Note: the PDK is modified. The flow below ran on IHP SG13G2 with a modified .lib file, in which the cells' delays, pin capacitances and power were randomly rescaled. The results are therefore not those of the original IHP SG13G2. The other PDK files (.lef, .gds, wire RC) are unchanged.

<file path="src/rtl/register_mode_cfg.sv">
// ---------------------------------------------------------------------------
// register_mode_cfg
//
// Configuration front-end for the register-mode tile. Drives the tile's mode,
// constant, data-register load strobe and clock enable from a valid/ready
// configuration bus. Reads return the stored configuration, or the live
// data-register value fed back from the tile.
//
// Parameters:
//   width        data width of const_, data register and bus data (3..32)
//
// Ports:
//   CLK          clock, all state updates on rising edge
//   ASYNCRESET   asynchronous active-high reset
//   cfg_valid    request valid
//   cfg_ready    request accepted when cfg_valid & cfg_ready on an edge
//   cfg_write    1 = write, 0 = read
//   cfg_addr     register select (0 mode, 1 const_, 2 data, 3 enable)
//   cfg_wdata    write data
//   rsp_valid    read response valid
//   rsp_ready    response consumed when rsp_valid & rsp_ready on an edge
//   rsp_data     read data
//   reg_value    current tile data-register value
//   mode         tile mode
//   const_       tile constant
//   config_we    one-cycle data-register load strobe
//   config_data  data-register load value
//   clk_en       tile clock enable (hold, or counted single-step)
// ---------------------------------------------------------------------------
module register_mode_cfg #(
   parameter int width = 4
) (
   input  logic             CLK,
   input  logic             ASYNCRESET,
   // configuration request channel
   input  logic             cfg_valid,
   output logic             cfg_ready,
   input  logic             cfg_write,
   input  logic [1:0]       cfg_addr,
   input  logic [width-1:0] cfg_wdata,
   // read response channel
   output logic             rsp_valid,
   input  logic             rsp_ready,
   output logic [width-1:0] rsp_data,
   // tile-facing outputs and feedback
   input  logic [width-1:0] reg_value,
   output logic [1:0]       mode,
   output logic [width-1:0] const_,
   output logic             config_we,
   output logic [width-1:0] config_data,
   output logic             clk_en
);

   localparam logic [1:0] ADDR_MODE   = 2'd0;
   localparam logic [1:0] ADDR_CONST  = 2'd1;
   localparam logic [1:0] ADDR_DATA   = 2'd2;
   localparam logic [1:0] ADDR_ENABLE = 2'd3;

   localparam logic [width-2:0] STEP_ONE = {{(width-2){1'b0}}, 1'b1};

   typedef enum logic [1:0] {
      IDLE  = 2'd0,
      PULSE = 2'd1,
      RESP  = 2'd2
   } state_t;

   state_t           state_q;
   logic             cfg_ready_q;
   logic             rsp_valid_q;
   logic [width-1:0] rsp_data_q;
   logic [1:0]       mode_q;
   logic [width-1:0] const_q;
   logic             config_we_q;
   logic [width-1:0] config_data_q;
   logic             clk_en_q;
   logic             hold_q;
   logic [width-2:0] step_cnt_q;

   logic             hold_d;
   logic [width-2:0] step_cnt_d;
   logic [width-1:0] rd_mux;
   logic             accept;

   // cfg_ready_q is high exactly while the FSM sits in IDLE.
   assign accept = cfg_valid & cfg_ready_q;

   // Enable register next state. A write to the enable register wins over the
   // free-running decrement, so a reload on the last count cycle leaves no gap.
   always_comb begin
      hold_d     = hold_q;
      step_cnt_d = step_cnt_q;
      if (accept && cfg_write && (cfg_addr == ADDR_ENABLE)) begin
         hold_d     = cfg_wdata[0];
         step_cnt_d = cfg_wdata[width-1:1];
      end else if (step_cnt_q != '0) begin
         step_cnt_d = step_cnt_q - STEP_ONE;
      end
   end

   // Read data is taken from the pre-edge register contents, so an enable read
   // reports the count before this edge's decrement.
   always_comb begin
      rd_mux = '0;
      case (cfg_addr)
         ADDR_MODE:   rd_mux = {{(width-2){1'b0}}, mode_q};
         ADDR_CONST:  rd_mux = const_q;
         ADDR_DATA:   rd_mux = reg_value;
         ADDR_ENABLE: rd_mux = {step_cnt_q, hold_q};
         default:     rd_mux = '0;
      endcase
   end

   always_ff @(posedge CLK or posedge ASYNCRESET) begin
      if (ASYNCRESET) begin
         state_q       <= IDLE;
         cfg_ready_q   <= 1'b1;
         rsp_valid_q   <= 1'b0;
         rsp_data_q    <= '0;
         mode_q        <= 2'd0;
         const_q       <= '0;
         config_we_q   <= 1'b0;
         config_data_q <= '0;
         clk_en_q      <= 1'b0;
         hold_q        <= 1'b0;
         step_cnt_q    <= '0;
      end else begin
         hold_q     <= hold_d;
         step_cnt_q <= step_cnt_d;
         // Registered from next-state values so a write is visible right
         // after its accept edge.
         clk_en_q   <= hold_d | (step_cnt_d != '0);

         case (state_q)
            IDLE: begin
               if (accept) begin
                  if (cfg_write) begin
                     case (cfg_addr)
                        ADDR_MODE:  mode_q  <= cfg_wdata[1:0];
                        ADDR_CONST: const_q <= cfg_wdata;
                        ADDR_DATA: begin
                           config_we_q   <= 1'b1;
                           config_data_q <= cfg_wdata;
                           cfg_ready_q   <= 1'b0;
                           state_q       <= PULSE;
                        end
                        default: ; // enable register handled above
                     endcase
                  end else begin
                     rsp_data_q  <= rd_mux;
                     rsp_valid_q <= 1'b1;
                     cfg_ready_q <= 1'b0;
                     state_q     <= RESP;
                  end
               end
            end
            PULSE: begin
               // Single-cycle strobe; config_data keeps its value afterwards.
               config_we_q <= 1'b0;
               cfg_ready_q <= 1'b1;
               state_q     <= IDLE;
            end
            RESP: begin
               if (rsp_ready) begin
                  rsp_valid_q <= 1'b0;
                  cfg_ready_q <= 1'b1;
                  state_q     <= IDLE;
               end
            end
            default: begin
               config_we_q <= 1'b0;
               rsp_valid_q <= 1'b0;
               cfg_ready_q <= 1'b1;
               state_q     <= IDLE;
            end
         endcase
      end
   end

   assign cfg_ready   = cfg_ready_q;
   assign rsp_valid   = rsp_valid_q;
   assign rsp_data    = rsp_data_q;
   assign mode        = mode_q;
   assign const_      = const_q;
   assign config_we   = config_we_q;
   assign config_data = config_data_q;
   assign clk_en      = clk_en_q;

endmodule

</file>
<file path="config.mk">
export PLATFORM = ihp-sg13g2
export DESIGN_NAME = register_mode_cfg
export DESIGN_NICKNAME = d
export VERILOG_FILES = /design/src/rtl/register_mode_cfg.sv
export SDC_FILE = /design/constraint.sdc
export NUM_CORES = 1
export LEC_CHECK = 0
export ABC_AREA = 1
export ABC_CLOCK_PERIOD_IN_PS = 1000
export BUFFER_PORTS_ARGS = -buffer_cell sg13g2_buf_2
export CAP_MARGIN = 20
export CELL_PAD_IN_SITES_DETAIL_PLACEMENT = 1
export CELL_PAD_IN_SITES_GLOBAL_PLACEMENT = 1
export CORE_MARGIN = 35
export CORE_UTILIZATION = 35
export DETAILED_ROUTE_END_ITERATION = 8
export LIB_FILES = /design/modified/sg13g2_stdcell_typ_1p20V_25C.lib
export PLACE_DENSITY = 0.83
export SETUP_SLACK_MARGIN = 0.2
export SYNTH_ARGS = -nofsm -noshare
export SYNTH_HDL_FRONTEND = slang
export SYNTH_SLANG_ARGS = --single-unit
export TNS_END_PERCENT = 5
</file>
<file path="constraint.sdc">
create_clock -name CLK -period 1 [get_ports CLK]
set_input_delay 0.2 -clock CLK [delete_from_list [all_inputs] [get_ports CLK]]
set_output_delay 0.2 -clock CLK [all_outputs]
set_load 0.01 [all_outputs]
</file>
<file path="ihp-sg13g2_excerpts/config.mk">
# Some lines of ihp-sg13g2/config.mk
# The design's config.mk overrides what is set with ?=.
export DONT_USE_CELLS += \
sg13g2_lgcp_1 \
sg13g2_sighold \
sg13g2_slgcp_1 \
sg13g2_dfrbp_2
export IO_PLACER_V ?= Metal2
export IO_PLACER_H ?= Metal3
export CORE_MARGIN ?= 17.5
export PLACE_DENSITY ?= 0.65
export MIN_ROUTING_LAYER    ?= Metal2
export MAX_ROUTING_LAYER    ?= Metal5
</file>
<file path="ihp-sg13g2_excerpts/tech.lef">
# Some lines of ihp-sg13g2/lef/sg13g2_tech.lef
LAYER Metal2
  TYPE ROUTING ;
  DIRECTION VERTICAL ;
  PITCH 0.48 ;
  WIDTH 0.20 ;
END Metal2
LAYER Metal3
  TYPE ROUTING ;
  DIRECTION HORIZONTAL ;
  PITCH 0.42 ;
  WIDTH 0.20 ;
END Metal3
LAYER Metal4
  TYPE ROUTING ;
  DIRECTION VERTICAL ;
  PITCH 0.48 ;
  WIDTH 0.20 ;
END Metal4
LAYER Metal5
  TYPE ROUTING ;
  DIRECTION HORIZONTAL ;
  PITCH 0.42 ;
  WIDTH 0.20 ;
END Metal5
# Some lines of ihp-sg13g2/lef/sg13g2_stdcell.lef
SITE CoreSite
  CLASS CORE ;
  SIZE 0.48 BY 3.78 ;
END CoreSite
</file>
<file path="ihp-sg13g2_excerpts/setRC.tcl">
# Some lines of ihp-sg13g2/setRC.tcl
# kohm/um and pF/um, for estimates until the routed wires are extracted.
set_layer_rc -layer Metal2 -resistance 2.53519E-03 -capacitance 1.69121E-04
set_layer_rc -layer Metal3 -resistance 1.54329E-03 -capacitance 1.82832E-04
set_layer_rc -layer Metal4 -resistance 6.31424E-04 -capacitance 1.66454E-04
set_layer_rc -layer Metal5 -resistance 6.84051E-04 -capacitance 8.57431E-05
set_wire_rc -signal -resistance 2.07259E-03 -capacitance 1.73072E-04
set_wire_rc -clock -resistance 2.48603E-03 -capacitance 1.44812E-04
</file>
<file path="ihp-sg13g2_excerpts/modified/cells.lib">
/* modified .lib (not the original values) */
/* Excerpt of the modified library that the flow read. Cells: for some kinds of gate, the type with
   the most total area after synthesis (run 1). It also covers part of the worst setup path after
   synthesis (run 1). Delay tables are given for some arcs of that path, cut to the rows and columns
   near its slews and loads. Further tables are examples, with their first few index points only.
   Other cells, attributes and tables are omitted. */
/* /design/modified/sg13g2_stdcell_typ_1p20V_25C.lib (modified) */
library (sg13g2_stdcell_typ_1p20V_25C) {
  delay_model : table_lookup;
  capacitive_load_unit (1,pf);
  leakage_power_unit : "1pW";
  time_unit : "1ns";
  voltage_unit : "1V";
  nom_voltage : 1.2;
  power_lut_template (POWER_7x7ds1) {
    variable_1 : input_transition_time;
    variable_2 : total_output_net_capacitance;
  }
  lu_table_template (TIMING_DELAY_7x7ds1) {
    variable_1 : input_net_transition;
    variable_2 : total_output_net_capacitance;
  }
  power_lut_template (passive_POWER_7x1ds1) {
    variable_1 : input_transition_time;
  }
  cell (sg13g2_a21oi_1) {
    area : 9.072;
    cell_leakage_power : 217.506;
    pin (Y) {
      direction : "output";
      function : "!((A1*A2)+B1)";
      timing () {
        related_pin : "A1";
        timing_sense : negative_unate;
        timing_type : combinational;
        cell_rise (TIMING_DELAY_7x7ds1) {
          index_1 ("0.0186, 0.0966");
          index_2 ("0.001, 0.0234, 0.039");
          values ( \
            "0.0469102, 0.178703, 0.268736", \
            "0.0726478, 0.211162, 0.301619" \
          );
        }
      }
    }
    pin (A1) {
      direction : "input";
      capacitance : 0.00265225;
    }
    pin (A2) {
      direction : "input";
      capacitance : 0.00268355;
    }
    pin (B1) {
      direction : "input";
      capacitance : 0.0025329;
    }
  }
  cell (sg13g2_and2_1) {
    area : 9.072;
    cell_leakage_power : 233.937;
    pin (X) {
      direction : "output";
      function : "(A*B)";
      timing () {
        related_pin : "A";
        timing_sense : positive_unate;
        timing_type : combinational;
        cell_rise (TIMING_DELAY_7x7ds1) {
          index_1 ("0.0186, 0.0966");
          index_2 ("0.001, 0.0234, 0.039");
          values ( \
            "0.0662975, 0.135082, 0.178785", \
            "0.0984872, 0.168245, 0.211872" \
          );
        }
      }
    }
    pin (A) {
      direction : "input";
      capacitance : 0.00292394;
    }
    pin (B) {
      direction : "input";
      capacitance : 0.00291654;
    }
  }
  cell (sg13g2_buf_4) {
    area : 14.5152;
    cell_leakage_power : 546.513;
    pin (X) {
      direction : "output";
      function : "A";
      timing () {
        related_pin : "A";
        timing_sense : positive_unate;
        timing_type : combinational;
        cell_rise (TIMING_DELAY_7x7ds1) {
          index_1 ("0.0186, 0.0966");
          index_2 ("0.001, 0.0936, 0.156");
          values ( \
            "0.0822007, 0.169908, 0.220973", \
            "0.130572, 0.219651, 0.270451" \
          );
        }
      }
    }
    pin (A) {
      direction : "input";
      capacitance : 0.0029247;
    }
  }
  cell (sg13g2_dfrbpq_1) {
    area : 48.9888;
    cell_leakage_power : 1209.92;
    pin (Q) {
      direction : "output";
      function : "IQ";
      timing () {
        related_pin : "CLK";
        timing_sense : non_unate;
        timing_type : rising_edge;
        cell_fall (TIMING_DELAY_7x7ds1) {
          index_1 ("0.0186, 0.0966");
          index_2 ("0.001, 0.0234");
          values ( \
            "0.172799, 0.234212", \
            "0.214921, 0.276475" \
          );
        }
      }
    }
    pin (CLK) {
      direction : "input";
      capacitance : 0.00318513;
      internal_power () {
        rise_power (passive_POWER_7x1ds1) {
          index_1 ("0.0186, 0.0966");
          values ( \
            "0.00563387, 0.00543685" \
          );
        }
      }
    }
    pin (D) {
      direction : "input";
      capacitance : 0.00163256;
    }
    pin (RESET_B) {
      direction : "input";
      capacitance : 0.00584966;
    }
    ff (IQ,IQN) {
      clear : "RESET_B'";
      clocked_on : "CLK";
      next_state : "D";
    }
  }
  cell (sg13g2_inv_1) {
    area : 5.4432;
    cell_leakage_power : 126.006;
    pin (Y) {
      direction : "output";
      function : "!(A)";
    }
    pin (A) {
      direction : "input";
      capacitance : 0.00286745;
    }
  }
  cell (sg13g2_inv_2) {
    area : 7.2576;
    pin (Y) {
      direction : "output";
      function : "!(A)";
      timing () {
        related_pin : "A";
        timing_sense : negative_unate;
        timing_type : combinational;
        cell_rise (TIMING_DELAY_7x7ds1) {
          index_1 ("0.0186, 0.0966");
          index_2 ("0.001, 0.0468");
          values ( \
            "0.0193123, 0.0910463", \
            "0.0363566, 0.136853" \
          );
        }
      }
    }
    pin (A) {
      direction : "input";
      capacitance : 0.00567488;
    }
  }
  cell (sg13g2_mux2_1) {
    area : 18.144;
    cell_leakage_power : 352.265;
    pin (X) {
      direction : "output";
      function : "(!S*A0)+(S*A1)";
      timing () {
        related_pin : "A0";
        timing_sense : positive_unate;
        timing_type : combinational;
        cell_rise (TIMING_DELAY_7x7ds1) {
          index_1 ("0.0186, 0.0966, 0.174");
          index_2 ("0.001, 0.0234");
          values ( \
            "0.0738744, 0.139909", \
            "0.107082, 0.173428", \
            "0.12968, 0.196861" \
          );
        }
      }
    }
    pin (A0) {
      direction : "input";
      capacitance : 0.00222444;
    }
    pin (A1) {
      direction : "input";
      capacitance : 0.00230769;
    }
    pin (S) {
      direction : "input";
      capacitance : 0.00404025;
    }
  }
  cell (sg13g2_nand2_1) {
    area : 7.2576;
    cell_leakage_power : 133.243;
    pin (Y) {
      direction : "output";
      function : "!(A*B)";
      internal_power () {
        related_pin : "B";
        rise_power (POWER_7x7ds1) {
          index_1 ("0.0186, 0.0966, 0.174");
          index_2 ("0.001, 0.0234");
          values ( \
            "0.00187979, 0.00202197", \
            "0.00173278, 0.00189078", \
            "0.00184489, 0.00183136" \
          );
        }
      }
    }
    pin (A) {
      direction : "input";
      capacitance : 0.0023376;
    }
    pin (B) {
      direction : "input";
      capacitance : 0.00241228;
    }
  }
  cell (sg13g2_nand4_1) {
    area : 10.8864;
    pin (Y) {
      direction : "output";
      function : "!(A*B*C*D)";
      timing () {
        related_pin : "A";
        timing_sense : negative_unate;
        timing_type : combinational;
        cell_fall (TIMING_DELAY_7x7ds1) {
          index_1 ("0.0186, 0.0966");
          index_2 ("0.001, 0.0234, 0.039");
          values ( \
            "0.0639993, 0.264555, 0.401761", \
            "0.0932779, 0.301841, 0.439561" \
          );
        }
      }
    }
    pin (A) {
      direction : "input";
      capacitance : 0.00232553;
    }
    pin (B) {
      direction : "input";
      capacitance : 0.00243838;
    }
    pin (C) {
      direction : "input";
      capacitance : 0.00245355;
    }
    pin (D) {
      direction : "input";
      capacitance : 0.00242947;
    }
  }
  cell (sg13g2_nor2_2) {
    area : 10.8864;
    cell_leakage_power : 204.009;
    pin (Y) {
      direction : "output";
      function : "!(A+B)";
      timing () {
        related_pin : "A";
        timing_sense : negative_unate;
        timing_type : combinational;
        cell_rise (TIMING_DELAY_7x7ds1) {
          index_1 ("0.0186, 0.0966, 0.174");
          index_2 ("0.001, 0.0234");
          values ( \
            "0.0614556, 0.165677", \
            "0.0978558, 0.213561", \
            "0.116361, 0.250739" \
          );
        }
      }
    }
    pin (A) {
      direction : "input";
      capacitance : 0.00667382;
    }
    pin (B) {
      direction : "input";
      capacitance : 0.00644497;
    }
  }
  cell (sg13g2_o21ai_1) {
    area : 9.072;
    cell_leakage_power : 186.161;
    pin (Y) {
      direction : "output";
      function : "!((A1+A2)*B1)";
      timing () {
        related_pin : "A2";
        timing_sense : negative_unate;
        timing_type : combinational;
        cell_rise (TIMING_DELAY_7x7ds1) {
          index_1 ("0.0966, 0.174, 0.3294");
          index_2 ("0.001, 0.0234");
          values ( \
            "0.123056, 0.352789", \
            "0.151959, 0.401513", \
            "0.193656, 0.492089" \
          );
        }
      }
      internal_power () {
        related_pin : "B1";
        rise_power (POWER_7x7ds1) {
          index_1 ("0.0186, 0.0966");
          index_2 ("0.001, 0.0234");
          values ( \
            "0.000932116, 0.00121478", \
            "0.000847703, 0.00108487" \
          );
        }
      }
    }
    pin (A1) {
      direction : "input";
      capacitance : 0.00259609;
    }
    pin (A2) {
      direction : "input";
      capacitance : 0.00257226;
    }
    pin (B1) {
      direction : "input";
      capacitance : 0.00247142;
    }
  }
}
</file>
The following results are with the modified .lib, not the original.
* Use of the excerpt's cells after synthesis (run 1)
** Instances and area
- dfrbpq_1 :: number 24, area of all instances 1175.7 um2
- nand2_1 :: number 42, area of all instances 304.8 um2
- o21ai_1 :: number 12, area of all instances 108.9 um2
- inv_1 :: number 16, area of all instances 87.1 um2
- a21oi_1 :: number 8, area of all instances 72.6 um2
- nand4_1 :: number 4, area of all instances 43.5 um2
- mux2_1 :: number 2, area of all instances 36.3 um2
- inv_2 :: number 4, area of all instances 29.0 um2
- nor2_2 :: number 2, area of all instances 21.8 um2
- and2_1 :: number 2, area of all instances 18.1 um2
- buf_4 :: number 1, area of all instances 14.5 um2
- other types (6) :: number 17, area of all instances 168.7 um2
- total :: number 134, area of all instances 2081.1 um2

* Cell delays on the worst setup path before layout (run 1)
OpenSTA, ideal clock, no wires.
** Start of the path
- Path type :: flip-flop to flip-flop
- Clock arrival at the launching flip-flop :: 0.0000 ns
** Arc by arc
- dfrbpq_1 :: arc CLK->Q, transitions rise->fall, input slew 0.0000 ns, fanout 1, output load 0.0220 pF, cell delay 0.2204 ns
- inv_8 :: arc A->Y, transitions fall->rise, input slew 0.0838 ns, fanout 5, output load 0.0200 pF, cell delay 0.0402 ns
- nand3_1 :: arc A->Y, transitions rise->fall, input slew 0.0316 ns, fanout 1, output load 0.0056 pF, cell delay 0.0856 ns
- inv_2 :: arc A->Y, transitions fall->rise, input slew 0.0807 ns, fanout 6, output load 0.0164 pF, cell delay 0.0647 ns
- nand4_1 :: arc A->Y, transitions rise->fall, input slew 0.0549 ns, fanout 4, output load 0.0095 pF, cell delay 0.1548 ns
- o21ai_1 :: arc A2->Y, transitions fall->rise, input slew 0.1595 ns, fanout 1, output load 0.0016 pF, cell delay 0.1534 ns
** End of the path
- Data arrival time :: 0.7191 ns
- Data required time :: 0.8389 ns
- Path slack :: 0.1198 ns

The following results are with the modified .lib, not the original.
==> out/results.tsv, run 1 <==
stage	metric	value	unit
clock_tree	CTS buffer count	5	
die	Initial Util	37.7	%
cells_and_area	antenna cells	0	
yosys	Gate Count Post-Synth	134	
drt	Iteration-0 DRC Markers	28	
die	Top-Level Pins	33	
place	Routability Congestion	0.530	
setup_path	RR Endpoint	config_data[0]	
drt	routed vias/inst	5.46	
power_and_ir_drop	Final Power	1.04	mW
yosys	share of the synthesized area in the top cell type	56.5	%
setup_path	Critical Path RT	1.07	ns
setup_path	Crit. End Element	register	
cells_and_area	Cell Count, Final, Fillers Out	194	
worst_hold_path	Hold Path Depth	4	
clock_tree	Hold Buf Count CTS	0	
drt	drc violations	0	
sta	Layout Skew	0.00425	ns
clock_tree	clk sinks	24	
drt	post-route ant nets	0	
sta	fmax	936	MHz
setup_path	RR Startpoint	cfg_ready	
drt	wirelength, routed	5410	um
die	DIE WIDTH	147	um
yosys	Synth warnings	1	
cells_and_area	FILL cells	397	
global_routing	initial antenna violation count	0	
worst_hold_path	hold path start	rsp_ready	
place	Placed Cells	185	
sta	fin. max-slew vios	0	
cells_and_area	Final Cell Area	0.00279	sq mm
clock_tree	Clock Path Buffers	2	
setup_path	Startpoint Class	register	
yosys	Seq/Total Area, Yosys	56.5	%
sta	fin crit share	107	%
die	Tap Count	0	
sta	post-layout worst setup margin	-0.0682	ns
place	Port Buffer Count	32	
yosys	mapped cell area	0.00208	sq mm
clock_tree	Clock transition at path regs	0.06	ns
global_routing	gr usage total	3.30	%
cells_and_area	fin util	50.5	%
power_and_ir_drop	Power Dens Cells	372	mW/mm^2
worst_hold_path	hold path endpoint	cfg_ready	
sta	max-fanout violation count	0	
die	Core Footprint	0.00552	sq mm
yosys	cell taking the most area after synthesis	dfrbpq_1	
sta	fin crit period	1.07	ns
yosys	Yosys reg bits	24	
run_status	status	finished with violations	
worst_hold_path	HP Class	input pin to register	
clock_tree	CTS tree	built	
power_and_ir_drop	Leak Pwr	247	nW
sta	RSZ-0062 raised after global routing	yes	
setup_path	r2r setup slk	-0.07	ns
die	Core Rows	19	
die	die area	0.0216	sq mm
cells_and_area	share of cells above drive strength 1	37.6	%
flow_run	Max-Cap Viols	0	
setup_path	CP max FO	7	
clock_tree	Root Buffer	buf_4	
global_routing	vias in the first global route	1134	
global_routing	global route overflow	0	
clock_tree	Clk Latency, worst-skew pair	0.23	ns
sta	endpoints failing setup	7	
clock_tree	number of H-tree levels	2	
yosys	syn nets	149	
yosys	Synth area leaders	dfrbpq_1, nand2_1, o21ai_1	
global_routing	largest net degree at the start of global routing	9	
cells_and_area	Layout area overhead	33.8	%
yosys	post-synth cell types	17	
drt	drt pass-1 iters	4	
die	Die Height	147	um
yosys	post-synthesis average cell area	15.5	sq um
sta	Worst slew margin	88.0	%
sta	worst slew pin tran	0.302	ns
drt	drt wl/cell	27.9	um
power_and_ir_drop	Worst VDD drop	0.00219	V
cells_and_area	fin nets	211	
setup_path	critical path type	register to register	
setup_path	Reg2Reg Depth	6	
place	Placed Area	0.00251	sq mm
global_routing	first-pass GRT wire length	7730	um
drt	Via Count	1060	
run_status	failing checks	setup timing	
sta	Final Hold Viols	0	
setup_path	arrival time at the worst endpoint	1.14	ns
place	post-DP HPWL	4450	um
## layout make-up
cell class              count  area (sq um)  area share (%)
multi-input cells          87           769            27.6
clock buffers               5          72.6            2.61
flip-flops and latches     24          1190            42.9
inverters                  21           136            4.89
repair buffers             57           613            22.0
## Yosys cell counts (all sizes together)
library cell,n
a21oi,8
nand2,43
inv,21
buf,2
nand4,4
and2,2
nor2,2
a21o,1
nand2b,2
mux2,2
nand3,11
dfrbpq,24
o21ai,12
## sequential cells by signal, indices dropped and copies added (netlist names)
| signal | cells |
|---|---|
| rsp_data | 4 |
| step_cnt_q | 3 |
| const_ | 4 |
| config_data | 4 |
| rsp_valid | 1 |
| state_q | 2 |
| config_we | 1 |
| clk_en | 1 |
| cfg_ready | 1 |
| hold_q | 1 |
| mode | 2 |
## what timing repair did
| action | CTS | global route |
|---|---|---|
| setup buffers | 4 | 0 |
| hold endpoints to repair | 0 | 0 |
| gates resized for setup | 11 | 17 |
| cloned | 0 | 0 |
| pin swaps | 8 | 1 |
| endpoints found under the setup margin | 27 | 36 |
## where the power goes
| group | switching, mW | total, mW | internal, mW |
|---|---|---|---|
| sequential | 0 | 0.653 | 0.653 |
| clock | 0.218 | 0.327 | 0.109 |
| combinational | 0.0407 | 0.0569 | 0.0162 |
## critical path, stage by stage, from the launching register on
cell and delay, ns:
dfrbpq_2 0.24, inv_8 0.03, nand3_1 0.11, inv_2 0.09, nand3_1 0.12, buf_2 0.16, o21ai_1 0.15
## routing by layer
| metal | track usage (%) | routed length (um) | vias to the layer above |
|---|---|---|---|
| Metal1 | - | - | 570 |
| Metal2 | 7.83 | 2920 | 473 |
| Metal3 | 5.57 | 2450 | 17 |
| Metal4 | 0 | 36 | 0 |
| Metal5 | 0 | 0 | - |
## kinds of logic after synthesis
family / count (synthesis) / synth area share (%)
flops: 24 / 56.5
mux: 2 / 1.74
buf+inv: 23 / 7.59
compound gates: 21 / 9.33
simple gates: 64 / 24.8
## layout by cell type, fill, tap and decap left out, drive strengths merged
cell type	synthesis	routed
mux2	2	2
inv	21	21
and2	2	2
nand4	4	4
nand2	43	43
a21o	1	1
o21ai	12	12
nand3	11	11
nor2	2	2
nand2b	2	2
dfrbpq	24	24
buf	2	62
a21oi	8	8
## stage by stage
stage	setup WS, ns	hold WS [ns]	TNS [ns]
after global placement	-0.0311	0.294	-0.0744
after floorplan	0.120	0.311	0
after global routing	-0.180	0.192	-1.32
after CTS	-0.00464	0.187	-0.00736
after detailed placement	-0.104	0.305	-0.415
final	-0.0682	0.191	-0.197
## worst max-delay path by stage
| stage | from | endpoint | depth (start not counted) |
|---|---|---|---|
| floorplan | cfg_ready | mode[0] | 5 |
| global placement | cfg_write | config_data[3] | 6 |
| detailed placement | cfg_addr[0] | config_data[0] | 7 |
| CTS | cfg_ready | config_data[3] | 6 |
| global route | cfg_ready | config_data[0] | 6 |
| finish | cfg_ready | config_data[0] | 6 |
No activity file was read; power rests on OpenSTA's default activity.
==> run 2: changes to the inputs <==
- MAX_ROUTING_LAYER: default -> Metal4
The following results are with the modified .lib, not the original.
==> out/results.tsv, run 2 (synthesized netlist as in run 1, its figures left out) <==
stage	metric	value	unit	change
cells_and_area	share of cells above drive strength 1	37.6	%	unchanged
drt	routed vias/inst	5.48		+0.38%
drt	drt wl/cell	28.0	um	+0.18%
die	die area	0.0216	sq mm	unchanged
power_and_ir_drop	Power Dens Cells	371	mW/mm^2	-0.21%
sta	RSZ-0062 raised after global routing	yes		
global_routing	largest net degree at the start of global routing	9		unchanged
setup_path	CP bufs+invs	3		unchanged
setup_path	arrival time at the worst endpoint	1.13	ns	about the same
drt	Iteration-0 DRC Markers	29		+3.6%
flow_run	Max-Cap Viols	0		unchanged
setup_path	CP max FO	7		unchanged
power_and_ir_drop	Leak Pwr	247	nW	unchanged
drt	Via Count	1064		+0.38%
clock_tree	Clock Path Buffers	2		unchanged
drt	drt pass-1 iters	4		unchanged
global_routing	initial antenna violation count	0		unchanged
drt	drc violations	0		unchanged
setup_path	Critical Path RT	1.07	ns	about the same
global_routing	first-pass GRT wire length	7750	um	+0.19%
clock_tree	Root Buffer	buf_4		
sta	post-layout worst setup margin	-0.0611	ns	+0.00711 ns
power_and_ir_drop	Final Power	1.03	mW	-0.21%
sta	fin crit period	1.06	ns	-0.00711 ns
worst_hold_path	HP Class	input pin to register		
power_and_ir_drop	Worst VDD drop	0.00219	V	about the same
setup_path	Startpoint Class	register		
drt	wirelength, routed	5420	um	+0.18%
sta	fin. max-slew vios	0		unchanged
clock_tree	Clk Latency, worst-skew pair	0.23	ns	about the same
cells_and_area	antenna cells	0		unchanged
drt	post-route ant nets	0		unchanged
setup_path	r2r setup slk	-0.06	ns	about the same
setup_path	cell chain of the critical path	inv_8 -> nand3_1 -> inv_2 -> nand3_1 -> buf_2 -> o21ai_1		
sta	fin crit share	106	%	-0.71 points
sta	WHS	0.194	ns	+0.00299 ns
place	DP Worst Slack	-0.104	ns	unchanged
cells_and_area	fin nets	211		unchanged
sta	endpoints failing setup	7		unchanged
run_status	failing checks	setup timing		
setup_path	Worst path max stage delay	0.24	ns	about the same
die	Top-Level Pins	33		unchanged
run_status	status	finished with violations		
die	Core Rows	19		unchanged
cells_and_area	most frequent cells in the layout	nand2_1, buf_2, inv_1		
cells_and_area	most common cell after layout, fill and taps aside	nand2_1		
place	Routability Congestion	0.658		+24%
global_routing	vias in the first global route	1138		+0.35%
sta	max-fanout violation count	0		unchanged
die	Initial Util	37.7	%	unchanged
sta	worst slew pin tran	0.298	ns	-0.00424 ns
cells_and_area	Layout area overhead	33.8	%	unchanged
setup_path	Critical Path Most Common Cell	nand3_1		
die	Tap Count	0		unchanged
sta	Worst slew margin	88.1	%	+0.17 points
clock_tree	CTS tree	built		
setup_path	CP max stage cell	dfrbpq_2		
clock_tree	number of H-tree levels	2		unchanged
global_routing	global route overflow	0		unchanged
setup_path	Crit. End Element	register		
die	Die Height	147	um	unchanged
place	Port Buffer Count	32		unchanged
clock_tree	Clock transition at path regs	0.05	ns	about the same
sta	fmax	942	MHz	+0.67%
setup_path	Worst path top cell family by delay	buffers and inverters		
die	DIE WIDTH	147	um	unchanged
sta	Final Hold Viols	0		unchanged
clock_tree	CTS buffer count	5		unchanged
die	Core Footprint	0.00552	sq mm	unchanged
global_routing	gr usage total	4.56	%	+1.3 points
setup_path	critical path type	register to register		
place	post-DP HPWL	4450	um	unchanged
clock_tree	clk sinks	24		unchanged
sta	Layout Skew	0.00241	ns	-0.00184 ns
## run 2: power breakdown
| part | total [mW] | switching, mW | internal [mW] |
|---|---|---|---|
| combinational | 0.0566 | 0.0404 | 0.0162 |
| clock | 0.325 | 0.216 | 0.109 |
| sequential | 0.653 | 0 | 0.653 |
## run 2: per-layer routing
| layer | track usage [%] | vias up | wire (um) | share of wire [%] |
|---|---|---|---|---|
| Metal3 | 5.56 | 12 | 2430 | 45 |
| Metal4 | 0 | 0 | 32 | 0.59 |
| Metal1 | - | 570 | - | - |
| Metal5 | - | - | 0 | 0 |
| Metal2 | 7.87 | 482 | 2960 | 55 |
## run 2: path summary, 6_finish.rpt
| check | startpoint | end | cells past startpoint |
|---|---|---|---|
| max | cfg_ready | config_data[0] | 6 |
| min | rsp_ready | cfg_ready | 4 |
| max reg2reg | cfg_ready | config_data[0] | 6 |
| min reg2reg | rsp_valid | rsp_valid | 2 |
| max in group asynchronous | ASYNCRESET | rsp_data[2] | 3 |
| min in group asynchronous | ASYNCRESET | const_[2] | 2 |
## run 2: repair_timing
action | CTS | global route
hold buffers | 0 | 0
resized for setup | 11 | 17
setup buffers | 4 | 0
pin swaps | 8 | 1
endpoints found under the setup margin | 27 | 36
gates cloned | 0 | 0
## run 2: tightest hold or removal path: stages
cell and delay (ns):
buf_2 0.06, a21oi_1 0.07, inv_1 0.04, a21oi_1 0.03
## run 2: area by class of cell
type | count | area [sq um]
Clock buffer | 5 | 72.6
Fill cell | 397 | 2730
Inverter | 21 | 136
Multi-Input combinational cell | 87 | 769
Sequential cell | 24 | 1190
Timing Repair Buffer | 57 | 613
## run 2: per-stage QoR
step	instance area (sq um)	std cells	util (%)	setup TNS (ns)
detailed placement	2510	185	45.6	-0.415
global placement	2510	185	45.6	-0.0744
floorplan	2080	134	-	0
finish	2790	194	50.5	-0.176
global route	2790	194	50.5	-1.32
CTS	2670	194	48.5	-0.00736
==> run 3: changes to the inputs <==
- BUFFER_PORTS_ARGS: -buffer_cell sg13g2_buf_2 -> default
- DONT_BUFFER_PORTS: default -> 1
- PLACE_DENSITY: 0.83 -> 0.74
The following results are with the modified .lib, not the original.
==> out/results.tsv, run 3 (synthesized netlist as in run 1, its figures left out) <==
stage	metric	value	unit	change
sta	worst slew pin tran	0.218	ns	-0.0794 ns
setup_path	RR Startpoint	cfg_ready		
die	DIE WIDTH	147	um	unchanged
die	Core Footprint	0.00552	sq mm	unchanged
cells_and_area	most frequent cells in the layout	nand2_1, dfrbpq_1, inv_1		
drt	wirelength, routed	4960	um	-8.6%
die	Tap Count	0		unchanged
drt	post-route ant nets	0		unchanged
clock_tree	CTS tree	built		
global_routing	global route overflow	0		unchanged
power_and_ir_drop	Power Dens Cells	443	mW/mm^2	+19%
sta	fin crit share	107	%	+0.95 points
drt	Via Count	917		-14%
setup_path	Setup crit start	cfg_ready		
sta	Layout Skew	0.00865	ns	+0.00624 ns
global_routing	gr usage total	4.39	%	-0.17 points
cells_and_area	Layout area overhead	9.33	%	
cells_and_area	Final Cell Area	0.00228	sq mm	-18%
global_routing	first-pass GRT wire length	7250	um	-6.4%
setup_path	Critical Path Sink	config_data[3]		
setup_path	Critical Path RT	1.06	ns	about the same
power_and_ir_drop	Internal Power	0.767	mW	-1.3%
setup_path	arrival time at the worst endpoint	1.13	ns	about the same
sta	max-fanout violation count	0		unchanged
drt	routed vias/inst	6.07		+11%
setup_path	r2r setup slk	-0.07	ns	about the same
cells_and_area	share of cells above drive strength 1	19.9	%	-18 points
drt	Iteration-0 DRC Markers	42		+45%
power_and_ir_drop	Worst VDD drop	0.00456	V	+110%
setup_path	Startpoint Class	register		
sta	Final Hold Viols	0		unchanged
die	Die Height	147	um	unchanged
run_status	status	finished with violations		
run_status	failing checks	setup timing		
drt	drc violations	0		unchanged
place	post-DP HPWL	4170	um	-6.1%
place	Routability Congestion	0.631		-4.1%
sta	RSZ-0062 raised after global routing	yes		
sta	fmax	934	MHz	-0.89%
clock_tree	clk sinks	24		unchanged
flow_run	Max-Cap Viols	0		unchanged
power_and_ir_drop	Net Switching	0.241	mW	-5.9%
worst_hold_path	HP Class	input pin to register		
clock_tree	number of H-tree levels	2		unchanged
sta	post-layout worst setup margin	-0.0707	ns	-0.00952 ns
power_and_ir_drop	Switching Share	23.9	%	-0.88 points
clock_tree	Clk Latency, worst-skew pair	0.23	ns	about the same
power_and_ir_drop	Leak Pwr	277	nW	+12%
sta	Worst slew margin	91.3	%	+3.2 points
drt	drt pass-1 iters	4		unchanged
sta	WHS	0.130	ns	-0.0639 ns
power_and_ir_drop	Flop pwr share	64.6	%	+1.5 points
cells_and_area	antenna cells	0		unchanged
setup_path	Reg2Reg Depth	6		unchanged
global_routing	largest net degree at the start of global routing	9		unchanged
global_routing	initial antenna violation count	0		unchanged
die	Core Rows	19		unchanged
power_and_ir_drop	Final Power	1.01	mW	-2.5%
die	Initial Util	37.7	%	unchanged
clock_tree	CTS buffer count	5		unchanged
setup_path	Crit. End Element	register		
setup_path	RR Endpoint	config_data[3]		
place	Port Buffer Count	0		-100%
die	Top-Level Pins	33		unchanged
sta	endpoints failing setup	7		unchanged
sta	fin crit period	1.07	ns	+0.00952 ns
setup_path	CP max FO	8		+1
drt	drt wl/cell	32.8	um	+17%
global_routing	vias in the first global route	962		-15%
clock_tree	Root Buffer	buf_4		
die	die area	0.0216	sq mm	unchanged
cells_and_area	most common cell after layout, fill and taps aside	nand2_1		
clock_tree	Clock transition at path regs	0.06	ns	about the same
power_and_ir_drop	Logic pwr share	3.6	%	-1.9 points
power_and_ir_drop	Clock Power Share	31.8	%	+0.4 points
sta	fin. max-slew vios	0		unchanged
clock_tree	Clock Path Buffers	2		unchanged
place	Placed Area	0.00216	sq mm	-14%
cells_and_area	fin nets	168		-20%
setup_path	critical path type	register to register		
-- run 3: changes by cell type in the layout (fill, tap and decap cells not counted), sizes merged --
cell / change
buf: -43
-- run 3: layer usage --
metal   track usage [%]  routed length [um]
Metal5                -                   0
Metal4                0                  34
Metal3             5.46                2330
Metal2             7.45                2590
-- run 3: timing repair --
action                     4_1_cts  5_1_grt
setup buffers                    0        1
gates resized for setup         10        3
setup endpoints to repair       24       25
hold buffers                     0        0
pin swaps                        8        2
-- run 3: stage by stage --
stage / utilization (%) / setup TNS [ns] / setup WS (ns) / instances
global route: 41.3 / -1.36 / -0.160 / 151
floorplan: - / 0 / 0.120 / 134
finish: 41.3 / -0.218 / -0.0707 / 151
detailed placement: 39.1 / -0.0977 / -0.0477 / 145
global placement: 39.1 / 0 / 0.0409 / 145
CTS: 41.0 / -0.119 / -0.0535 / 150
-- run 3: worst min-delay path by stage --
stage | startpoint | endpoint | depth (start not counted)
global placement | rsp_valid | rsp_valid | 2
CTS | cfg_wdata[3] | step_cnt_q[2] | 2
finish | cfg_wdata[2] | step_cnt_q[1] | 2
detailed placement | rsp_valid | rsp_valid | 2
global route | cfg_wdata[2] | step_cnt_q[1] | 2
floorplan | rsp_valid | rsp_valid | 2
-- run 3: final cells by class --
class | instances | area (sq um)
Fill cell | 404 | 3240
Multi-Input combinational cell | 87 | 771
Sequential cell | 24 | 1180
Inverter | 21 | 138
Clock buffer | 5 | 72.6
Timing Repair Buffer | 14 | 114
-- run 3: critical path, cell delays in order (launching register included) --
cell      delay, ns
dfrbpq_2       0.24
inv_8          0.03
nand3_1        0.09
inv_2          0.07
nand3_1        0.15
buf_2          0.17
o21ai_1        0.15
-- run 3: power groups by stage --
stage	clock [mW]	combinational, mW	sequential [mW]
6_report	0.320	0.0366	0.652
5_1_grt	0.363	0.0421	0.651
4_1_cts	0.331	0.0371	0.652
3_5_place_dp	0	0.0364	0.662
3_3_place_gp	0	0.0350	0.662
2_1_floorplan	0	0.0238	0.662
